<file path="config.mk">
export PLATFORM = asap7
export DESIGN_NAME = imem_loader_flat
export DESIGN_NICKNAME = d
export VERILOG_FILES = /design/src/rtl/imem_loader_pkg.sv /design/src/rtl/imem_loader_if.sv /design/src/rtl/imem_loader.sv /design/src/flat_wrapper.sv
export SDC_FILE = /design/constraint.sdc
export NUM_CORES = 1
export LEC_CHECK = 0
export BUFFER_PORTS_ARGS = -buffer_cell BUFx4_ASAP7_75t_R
export CORE_ASPECT_RATIO = 0.5
export CORE_MARGIN = 1
export CORE_UTILIZATION = 58
export CORNER = TC
export CTS_CLUSTER_DIAMETER = 10
export DETAILED_ROUTE_END_ITERATION = 10
export PLACE_DENSITY_LB_ADDON = 0.2
export SLEW_MARGIN = 20
export SYNTH_ARGS = -nofsm -noshare
export SYNTH_HDL_FRONTEND = slang
export SYNTH_SLANG_ARGS = --single-unit
</file>
<file path="constraint.sdc">
# times in ps, capacitances in fF
create_clock -name CLK -period 390 [get_ports CLK]
set_clock_uncertainty 20 [all_clocks]
set_input_delay 0 -clock CLK [delete_from_list [all_inputs] [get_ports CLK]]
set_output_delay 0 -clock CLK [all_outputs]
set_load 1 [all_outputs]
</file>
<file path="src/rtl/imem_loader_pkg.sv">
// imem_loader shared constants and types.
// State encoding and memory geometry for the program loader.
package imem_loader_pkg;

  localparam int MEM_BYTES = 128;
  localparam int ADDR_SIZE = 7;
  localparam int MAX_INST  = 32;

  typedef enum logic [2:0] {
    ST_IDLE,
    ST_HDR,
    ST_DATA,
    ST_CSUM,
    ST_DONE,
    ST_ERR
  } state_t;

  // Byte address of the last instruction byte for a frame of n words.
  // n==32 gives 0-1, which lands on 127 in 7 bits.
  function automatic logic [ADDR_SIZE-1:0] last_addr(
    input logic [4:0] n
  );
    logic [ADDR_SIZE-1:0] a;
    a = {n, 2'b00};
    return a - 7'd1;
  endfunction

endpackage

</file>
<file path="src/rtl/imem_loader_if.sv">
// imem_loader stream and memory write bus.
// Master side feeds bytes and observes writes; slave is the loader.
interface imem_loader_if;
  import imem_loader_pkg::*;

  logic                 s_valid;
  logic [7:0]           s_data;
  logic                 s_ready;
  logic                 mem_wr_en;
  logic [ADDR_SIZE-1:0] mem_wr_addr;
  logic [7:0]           mem_wr_data;

  modport master (
    output s_valid,
    output s_data,
    input  s_ready,
    input  mem_wr_en,
    input  mem_wr_addr,
    input  mem_wr_data
  );

  modport slave (
    input  s_valid,
    input  s_data,
    output s_ready,
    output mem_wr_en,
    output mem_wr_addr,
    output mem_wr_data
  );

endinterface

</file>
<file path="src/rtl/imem_loader.sv">
// imem_loader: framed byte stream into instruction memory.
// Frame is [N][4N bytes][XOR]; cpu_en is released on a good checksum.
module imem_loader
  import imem_loader_pkg::*;
(
  input  logic         CLK,
  input  logic         RST,
  input  logic         start,
  input  logic         abort,
  imem_loader_if.slave bus,
  output logic         busy,
  output logic         done,
  output logic         err,
  output logic         cpu_en,
  output logic [5:0]   inst_count
);

  state_t               r_state;
  state_t               w_next;
  logic [ADDR_SIZE-1:0] r_cnt;
  logic [7:0]           r_csum;
  logic [5:0]           r_n;
  logic                 r_wr_en;
  logic [ADDR_SIZE-1:0] r_wr_addr;
  logic [7:0]           r_wr_data;

  logic w_busy;
  logic w_hs;
  logic w_last;
  logic w_bad_n;
  logic w_clear;
  logic w_wr;

  assign w_busy = (r_state == ST_HDR)
               || (r_state == ST_DATA)
               || (r_state == ST_CSUM);
  assign w_hs    = bus.s_valid & w_busy;
  assign w_last  = (r_cnt == last_addr(r_n[4:0]));
  assign w_bad_n = (bus.s_data == 8'd0)
                || (bus.s_data > 8'(MAX_INST));
  assign w_clear = start & ~abort
                 & ((r_state == ST_IDLE)
                 || (r_state == ST_DONE)
                 || (r_state == ST_ERR));
  assign w_wr    = w_hs & ~abort & (r_state == ST_DATA);

  // State register.
  always_ff @(posedge CLK or posedge RST) begin
    if (RST) r_state <= ST_IDLE;
    else     r_state <= w_next;
  end

  // Next-state: abort overrides all stream activity.
  always_comb begin
    w_next = r_state;
    if (abort) begin
      w_next = ST_IDLE;
    end else begin
      unique case (r_state)
        ST_IDLE: if (start) w_next = ST_HDR;
        ST_HDR:
          if (w_hs) w_next = w_bad_n ? ST_ERR : ST_DATA;
        ST_DATA:
          if (w_hs && w_last) w_next = ST_CSUM;
        ST_CSUM:
          if (w_hs)
            w_next = (bus.s_data == r_csum) ? ST_DONE : ST_ERR;
        ST_DONE: if (start) w_next = ST_HDR;
        ST_ERR:  if (start) w_next = ST_HDR;
        default: w_next = ST_IDLE;
      endcase
    end
  end

  // Counter, checksum and captured N.
  always_ff @(posedge CLK or posedge RST) begin
    if (RST) begin
      r_cnt  <= '0;
      r_csum <= '0;
      r_n    <= '0;
    end else if (w_clear) begin
      r_cnt  <= '0;
      r_csum <= '0;
      r_n    <= '0;
    end else if (w_hs && !abort) begin
      if (r_state == ST_HDR) r_n <= bus.s_data[5:0];
      if (r_state == ST_DATA) begin
        r_csum <= r_csum ^ bus.s_data;
        if (!w_last) r_cnt <= r_cnt + 7'd1;
      end
    end
  end

  // Registered write port, one cycle behind the handshake.
  always_ff @(posedge CLK or posedge RST) begin
    if (RST) begin
      r_wr_en   <= 1'b0;
      r_wr_addr <= '0;
      r_wr_data <= '0;
    end else begin
      r_wr_en <= w_wr;
      if (w_wr) begin
        r_wr_addr <= r_cnt;
        r_wr_data <= bus.s_data;
      end
    end
  end

  assign bus.s_ready     = w_busy;
  assign bus.mem_wr_en   = r_wr_en;
  assign bus.mem_wr_addr = r_wr_addr;
  assign bus.mem_wr_data = r_wr_data;

  assign busy       = w_busy;
  assign done       = (r_state == ST_DONE);
  assign cpu_en     = (r_state == ST_DONE);
  assign err        = (r_state == ST_ERR);
  assign inst_count = r_n;

endmodule
</file>
<file path="src/flat_wrapper.sv">
// flat-port wrapper written by rule: the top's interface ports become plain ports
module imem_loader_flat import imem_loader_pkg::*;
  (CLK, RST, start, abort, busy, done, err, cpu_en, inst_count, bus_s_valid, bus_s_data, bus_s_ready, bus_mem_wr_en, bus_mem_wr_addr, bus_mem_wr_data);
  imem_loader_if bus_i ();
  input  logic CLK;
  input  logic RST;
  input  logic start;
  input  logic abort;
  output logic busy;
  output logic done;
  output logic err;
  output logic cpu_en;
  output logic [5:0] inst_count;
  input wire logic [$bits(bus_i.s_valid)-1:0] bus_s_valid;
  input wire logic [$bits(bus_i.s_data)-1:0] bus_s_data;
  output wire logic [$bits(bus_i.s_ready)-1:0] bus_s_ready;
  output wire logic [$bits(bus_i.mem_wr_en)-1:0] bus_mem_wr_en;
  output wire logic [$bits(bus_i.mem_wr_addr)-1:0] bus_mem_wr_addr;
  output wire logic [$bits(bus_i.mem_wr_data)-1:0] bus_mem_wr_data;
  assign bus_i.s_valid = bus_s_valid;
  assign bus_i.s_data = bus_s_data;
  assign bus_s_ready = bus_i.s_ready;
  assign bus_mem_wr_en = bus_i.mem_wr_en;
  assign bus_mem_wr_addr = bus_i.mem_wr_addr;
  assign bus_mem_wr_data = bus_i.mem_wr_data;
  imem_loader u_core (.CLK(CLK), .RST(RST), .start(start), .abort(abort), .bus(bus_i), .busy(busy), .done(done), .err(err), .cpu_en(cpu_en), .inst_count(inst_count));
endmodule
</file>
; ---- Yosys cells after proc, flatten, opt, wreduce, memory -nomap -nowiden
; Index checks and enable logic that the tools add are counted.
[word_totals]
ff_bits = 40
input_bits = 13
output_inout_bits = 27
word_cells = 65
[classes]
add_sub_neg = 2
order_cmp = 1
eq_ne = 12
muxes = 18
bitwise_logic = 7
n_reduce_logical = 18
[op_table]
columns = operator, n
row1 = 7-bit two-way mux, 4
row2 = 8-bit two-way mux, 3
row3 = 3-bit two-way mux, 6
row4 = 6-bit two-way mux, 3
row5 = 3-bit case mux with 4 select lines, 1
row6 = 8-bit equality test, 1
row7 = 8-bit by 6-bit > comparator with 1-bit output (second input constant), 1
row8 = 8-bit logical NOT, 1
row9 = 8-bit XOR, 1
row10 = 7-bit by 1-bit adder with 7-bit output (second input constant), 1
row11 = 7-bit equality test, 1
row12 = 7-bit by 1-bit subtractor with 7-bit output (second input constant), 1
row13 = 3-bit by 2-bit equality test with 1-bit output (second input constant), 2
row14 = 3-bit equality test (second input constant), 2
row15 = 3-bit by 2-bit inequality test with 1-bit output (second input constant), 2
row16 = 2-bit nonzero test, 3
row17 = 1-bit AND, 5
row18 = 1-bit logical OR, 5
row19 = 2-bit AND reduction, 2
row20 = 4-bit AND reduction, 1
row21 = 3-bit by 1-bit equality test with 1-bit output (second input constant), 1
row22 = 3-bit logical NOT, 1
row23 = 3-bit by 1-bit inequality test with 1-bit output (second input constant), 1
row24 = 3-bit inequality test (second input constant), 1
row25 = other kinds (7), 8

; ---- Logic depth before layout (Yosys ltp)
; Gate-level depths: netlist of run 1.
[logic_depth]
ltp_word = 8
ltp_mapped = 9
ltp_nobuf = 6

; ---- Worst setup path before layout of run 1
; Ideal clock, no wire load.
[synth_path]
path_type = reg-to-reg
start = register u_core.r_state[0]
end = register u_core.r_cnt[6]
setup_time_ps = 19.8
arrival_ps = 263.4
required_ps = 350.2
path_slack_ps = 86.8
stages_incl_launch_ff = 8
path_buffers = 1
synth_period_minus_slack_ps = 303.2
cell_sequence = DFFASRHQNx1 INVx1 OR4x1 BUFx6f OR4x1 AO21x1 NAND2x1 AND3x2
[synth_via]
elab_chain_cells = 7
elab_cells_between_ends = 18
cone_classes = eq/ne: 6 / mux: 1 / bitwise: 2 / reduce/logical: 9
[synth_rtl]
columns = item, line_no
row1 = from (decl), imem_loader.sv:18  ; state_t r_state;
row2 = from (signal assigned), imem_loader.sv:50  ; else r_state <= w_next;
row3 = 3-bit by 1-bit equality test with 1-bit output or 3-bit by 2-bit equality test with 1-bit output (tied branches), "imem_loader.sv:34, imem_loader.sv:35, imem_loader.sv:87"
row4 = 1-bit logical OR, imem_loader.sv:35  ; || (r_state == ST_DATA)
row5 = 1-bit logical OR, imem_loader.sv:36  ; || (r_state == ST_CSUM);
row6 = 1-bit AND, imem_loader.sv:37  ; assign w_hs = bus.s_valid & w_busy;
row7 = 1-bit logical AND, imem_loader.sv:85  ; end else if (w_hs && !abort) begin
row8 = 2-bit nonzero test (no line), n/a
row9 = 3-bit AND reduction (no line), n/a
row10 = to (signal assigned), imem_loader.sv:89  ; if (!w_last) r_cnt <= r_cnt + 7'd1;
row11 = to (decl), imem_loader.sv:20  ; logic [ADDR_SIZE-1:0] r_cnt;
; Several ways; a longest one is shown, not always the timed one.
; A chain may end at the register's enable or synchronous reset.

; ---- Worst setup path after layout of run 1
[layout_path]
start = register u_core.r_state[0]
end = register u_core.r_csum[3]
[layout_via]
elab_chain_cells = 7
elab_cells_between_ends = 17
cone_classes = eq/ne: 5 / mux: 1 / bitwise: 2 / reduce/logical: 9
[layout_rtl]
columns = item, line_no
row1 = 3-bit by 1-bit equality test with 1-bit output or 3-bit by 2-bit equality test with 1-bit output (tied branches), "imem_loader.sv:34, imem_loader.sv:35, imem_loader.sv:87"
row2 = 1-bit logical OR, imem_loader.sv:35
row3 = 1-bit logical OR, imem_loader.sv:36
row4 = 1-bit AND, imem_loader.sv:37
row5 = 1-bit logical AND, imem_loader.sv:85
row6 = 2-bit nonzero test (no line), n/a
row7 = 2-bit AND reduction (no line), n/a
row8 = to (signal assigned), imem_loader.sv:88  ; r_csum <= r_csum ^ bus.s_data;
row9 = to (decl), imem_loader.sv:21  ; logic [7:0] r_csum;
; Several ways; a longest one is shown, not always the timed one.

==> metrics.csv, run 1 <==
stage,metric,value,unit
clock_network,cts.sinks,40,
clock_network,root_buffer,BUFx4,
detailed_routing,antenna_left,0,
synth,syn_area,34.73,µm²
power,p_leak,33.15,nW
setup_path,cp-start-kind,flop,
die,core_area,55.96,µm²
timing,rsz0062_at_grt,false,
placement,port_buffers,39,
layout,area_growth,26.66,%
setup_path,end_kind,flop,
timing,finalSetupViolCount,0,
detailed_routing,dr.pass1.iters,4,
timing,finalHoldViolations,7,
detailed_routing,drtIter0Drc,64,
setup_path,worstReg2RegStart,u_core.r_state[0],
clock_network,clock_latency,56,ps
setup_path,required,421,ps
global_route,grt.total_usage,0.08894,
timing,worst_pin_slew,138.9,ps
timing,fmaxAchievable,2872,MHz
global_route,grt_pass1_vias,2446,
synth,syn_inst,249,
die,rows,19,
outcome,status,finished with violations,
layout,diodes,0,
synth,ys.warnings.count,1,
layout,drive_above_1_share,0.4088,
power,ir_drop,6.637,mV
outcome,failed_checks,negative hold slack,
setup_path,criticalPathCategory,reg -> reg,
layout,nets,374,
detailed_routing,drc,0,
synth,synth_area_per_cell,0.1395,µm²
clock_network,clk_path_buf_depth,2,
layout,final_area,43.99,µm²
detailed_routing,routed_wl,680,µm
detailed_routing,viasPerCell,6.430,
timing,fin_crit,348.2,ps
die,dieArea,96.71,µm²
die,ios,40,
die,initial_core_util,0.6206,
detailed_routing,num_vias,2572,
setup_path,worstSetupStartpoint,u_core.r_state[0],
timing,tns,0,ps
synth,synth.distinct_cells,31,
timing,timing.final.crit_share,0.8929,
setup_path,worstPathMaxFanout,10,
clock_network,cts.htree.levels,2,
global_route,grt_overflow,0,
timing,whs,-4.097,ps
placement,hpwl,463.3,µm
synth,synth_seq_area_share,0.4366,
placement,place_area,40.21,µm²
clock_network,numCtsBuffers,5,
power,pwr_density_cell,11330,mW/mm²
die,fp.dieW,12.94,µm
detailed_routing,wl_per_cell,1.700,µm
clock_network,cts.clk_slew.worst_paths,23,ps
global_route,grt_pass1_wl,1.128,mm
die,die_y,7.472,µm
clock_network,cts_setup_buffers,0,
global_route,grt_max_degree,41,
timing,max_slew_margin,0.5658,
timing,drv_slew,0,
clock_network,cts_tree,built,
layout,nFillCells,278,
worst_hold_path,min_path_type,in -> async,
synth,ys_seq_elements,40,
setup_path,cp.arrival,379,ps
timing,fin_ws,41.78,ps
placement,place.gp.congestion,0.6422,
placement,dp_worst_setup_slack,51.13,ps
run,drv_cap,0,
==> cell families after synthesis <==
kind of cell,after synthesis,synth area share
AO/OA/AOI/OAI,60,0.1860
buffers and inverters,56,0.09740
XOR/XNOR,16,0.07641
other,1,0.001259
AND/OR/NAND/NOR,76,0.2024
flip-flops,40,0.4366
==> path summary, 6_finish.rpt <==
path | cells past startpoint | end | slack (ps)
max in group asynchronous | 5 | u_core.r_csum[7] | 308
min reg2reg | 1 | u_core.bus.mem_wr_addr[0] | 42
min | 5 | u_core.bus.mem_wr_addr[1] | -4
max reg2reg | 6 | u_core.r_csum[3] | 42
min in group CLK | 5 | u_core.bus.mem_wr_addr[0] | 7
max | 6 | u_core.r_csum[3] | 42
==> sequential cells by signal, indices dropped and copies added, names as in the netlist <==
name and count:
u_core.r_csum 8, u_core.r_cnt 7, u_core.r_state 3, u_core.bus.mem_wr_data 8, u_core.bus.mem_wr_addr 7, u_core.inst_count 6
u_core.bus.mem_wr_en 1
==> what timing repair did <==
| item | in CTS | in global routing |
|---|---|---|
| resized for setup | 0 | 0 |
| hold buffers | 40 | 0 |
| hold endpoints to repair | 66 | 0 |
| endpoints found under the setup margin | 0 | 0 |
==> where the power goes <==
group          total [mW]  switching, mW  internal, mW
Sequential          0.185         0.0339         0.151
Clock              0.0777         0.0402        0.0375
Combinational       0.236         0.0899         0.146
==> layout by cell type (no fill, tap or decap) <==
cell         count
OR2x2            3
OA211x2         11
NAND2x2          1
TIEHIx1         40
AO211x2          1
BUFx3            4
OR3x1            6
AND3x1          14
INVx2            1
OA21x2          20
INVx3            1
XNOR2x1          4
AND3x2           2
AO21x1          12
DFFASRHQNx1     40
NOR2x1           3
OR5x1            2
XNOR2x2          9
BUFx4           44
AND2x4           1
BUFx10           1
AO21x2           1
INVx1           38
NAND2x1         26
AND2x2           6
AND4x1           6
XOR2x1           2
BUFx2           41
AOI21x1          2
XOR2x2           1
OAI21x1         13
OR4x1            6
==> critical path, cell delays in order, from the launching register on <==
cell and delay [ps]:
DFFASRHQNx1 83, INVx1 32, OR4x1 58, INVx2 32, AO21x1 66, OAI21x1 22, AO21x1 25
==> routing by layer <==
layer / global-route usage / vias up / wire, µm / part of all wire
M1: - / 988 / - / -
M7: 0 / - / 0 / 0
M3: 0.1778 / 181 / 335 / 0.49
M4: 0.03077 / 26 / 84 / 0.12
M2: 0.2061 / 1377 / 241 / 0.35
M5: 0.02062 / 0 / 18 / 0.026
M6: 0 / 0 / 0 / 0
==> cell type report <==
cell class,instances,area (µm²),share of cell area
Multi-Input combinational cell,152,16.14,0.3669
Clock inverter,1,0.07290,0.001657
Inverter,39,1.720,0.03911
Sequential cell,40,15.16,0.3447
Tie cell,40,1.750,0.03977
Clock buffer,7,0.7873,0.01790
Tap cell,38,1.108,0.02519
Timing Repair Buffer,83,7.246,0.1647
==> synthesized netlist by cell type, drive strengths merged <==
| master | n | area [µm²] |
|---|---|---|
| OR2 | 3 | 0.2624 |
| NOR2 | 3 | 0.2624 |
| XNOR2 | 13 | 2.143 |
| XOR2 | 3 | 0.5103 |
| OR5 | 2 | 0.2333 |
| OR4 | 6 | 0.6124 |
| OAI21 | 13 | 1.516 |
| AO21 | 13 | 1.152 |
| BUF | 17 | 1.662 |
| OA21 | 20 | 2.041 |
| AOI21 | 2 | 0.2333 |
| OA211 | 11 | 1.283 |
| AO211 | 1 | 0.2333 |
| DFFASRHQN | 40 | 15.16 |
| TIEHI | 1 | 0.04374 |
| NAND2 | 27 | 2.420 |
| AND4 | 6 | 0.6124 |
| AND3 | 16 | 1.429 |
| OR3 | 6 | 0.5249 |
| AND2 | 7 | 0.6707 |
| INV | 39 | 1.720 |
==> stage by stage <==
| stage | power [mW] | instances | utilization |
|---|---|---|---|
| floorplan | 0.3346 | 288 | - |
| global placement | 0.3999 | 352 | 0.7186 |
| detailed placement | 0.4044 | 352 | 0.7186 |
| CTS | 0.4985 | 400 | 0.7861 |
| global route | 0.5156 | 400 | 0.7861 |
| finish | 0.4983 | 400 | 0.7861 |
Note: power is estimated with default switching activity, not from simulation.
==> run 2: changes to the inputs <==
REMOVE_ABC_BUFFERS = 1   (was default)
==> run 2 against run 1 <==
Via count grew 0.82%. The run now ends clean. Clock power rose by 2%. Core utilization decreased by 0.16 points. Design area down 0.20%. Largest cell class unchanged. Global-route usage increased by 0.42 points. Cell count shrank 0.25%. Sequential cell count did not move. First-iteration DRC count down 7.8%.
==> metrics.csv, run 2 (synthesis gave the netlist of run 1 again) <==
stage,metric,value,unit
placement,placedCellCount,351,
worst_hold_path,min_path_type,in -> async,
global_route,grt_pass1_wl,1.177,mm
layout,drive_above_1_share,0.4072,
layout,mostFrequentLayoutCells,"44 x BUFx4, 41 x BUFx2, 40 x DFFASRHQNx1, 40 x TIEHIx1, 38 x INVx1",
clock_network,postCtsResizedCells,0,
layout,nets,373,
placement,place_area,40.12,µm²
clock_network,clk_path_buf_depth,2,
detailed_routing,routed_wl,694,µm
placement,dp_worst_setup_slack,60.46,ps
power,pwr_density_cell,11350,mW/mm²
setup_path,required,422,ps
timing,timing.final.crit_share,0.8606,
clock_network,cts_hold_buffers,40,
die,dieArea,96.71,µm²
detailed_routing,viasPerCell,6.499,
layout,fin_util,0.7845,
detailed_routing,wl_per_cell,1.739,µm
setup_path,end_kind,flop,
global_route,grt_overflow,0,
layout,instances_no_fill,399,
power,p_total,498.4,µW
setup_path,critPathMaxStageDelay,94,ps
detailed_routing,drc,0,
outcome,status,finished clean,
setup_path,cp.arrival,368,ps
global_route,grt_pass1_vias,2468,
power,p_leak,32.96,nW
timing,finalHoldViolations,0,
clock_network,cts_tree,built,
detailed_routing,antenna_left,0,
timing,worst_pin_slew,107.1,ps
die,core_area,55.96,µm²
run,drv_cap,0,
layout,layout_commonest_cell,BUFx4,
clock_network,cts_setup_buffers,0,
layout,diodes,0,
timing,whs,3.081,ps
global_route,grt_max_degree,26,
setup_path,path_cells,"NAND2x2, OR4x1, INVx2, AO21x1, OAI21x1, AO21x1",
timing,max_slew_margin,0.6653,
detailed_routing,drtIter0Drc,59,
timing,rsz0062_at_grt,false,
clock_network,numCtsBuffers,5,
setup_path,critPathSlowestCell,DFFASRHQNx1,
die,ios,40,
setup_path,cp_common_cell,AO21x1,
die,rows,19,
die,fp.dieW,12.94,µm
timing,fin_ws,54.36,ps
die,die_y,7.472,µm
placement,place.gp.congestion,0.6002,
timing,fmaxAchievable,2979,MHz
setup_path,cp-start-kind,flop,
die,initial_core_util,0.6206,
setup_path,worstPathMaxFanout,10,
layout,area_growth,26.40,%
timing,tns,0,ps
layout,final_area,43.90,µm²
timing,fin_crit,335.6,ps
clock_network,clock_latency,58,ps
power,ir_drop,6.279,mV
global_route,grt.total_usage,0.09319,
setup_path,criticalPathCategory,reg -> reg,
placement,hpwl,465.8,µm
clock_network,cts.htree.levels,2,
clock_network,root_buffer,BUFx4,
clock_network,cts.sinks,40,
detailed_routing,num_vias,2593,
timing,finalSetupViolCount,0,
clock_network,cts.clk_slew.worst_paths,26,ps
placement,port_buffers,39,
timing,drv_slew,0,
detailed_routing,dr.pass1.iters,3,
[run 2: changes by cell type in the layout (fill, tap and decap cells not counted), sizes merged]
cell / previous run / this run
BUF: 90 / 89
[run 2: worst paths after layout]
check / start / depth (start not counted) / slack, ps / endpoint
max reg2reg: u_core.r_state[2] / 6 / 54 / u_core.r_csum[7]
min in group CLK: bus_s_valid / 5 / 4 / u_core.r_state[1]
min: RST / 5 / 3 / u_core.r_csum[4]
max: u_core.r_state[2] / 6 / 54 / u_core.r_csum[7]
max in group asynchronous: RST / 5 / 316 / u_core.r_csum[7]
min reg2reg: u_core.bus.mem_wr_addr[0] / 1 / 39 / u_core.bus.mem_wr_addr[0]
[run 2: worst max-delay path, delay by kind of cell (launching register included)]
kind,cells,cell delay (ps)
AND/OR/NAND/NOR,2,73
buffers and inverters,1,30
AO/OA/AOI/OAI,3,111
flip-flops,1,94
[run 2: layer usage]
layer	routed length (µm)	global-route usage
M7	0	0
M6	0	0
M5	29	0.03007
M4	77	0.02703
M3	338	0.1788
M2	247	0.2223
[run 2: final cells by class]
cell class / count / area, µm²
clock buffer: 7 / 0.7873
clock inverter: 1 / 0.07290
fill: 263 / 12.06
inverter: 39 / 1.720
multi-input combinational: 152 / 16.14
sequential: 40 / 15.16
tap: 38 / 1.108
tie: 40 / 1.750
timing repair buffer: 82 / 7.159
[run 2: power breakdown]
part,internal [mW],leakage [nW],switching [mW],total [mW]
Combinational,0.145,25.4,0.0883,0.233
Clock,0.0375,1.05,0.0414,0.0789
Sequential,0.151,6.48,0.0349,0.186
Total,0.334,33.0,0.165,0.498
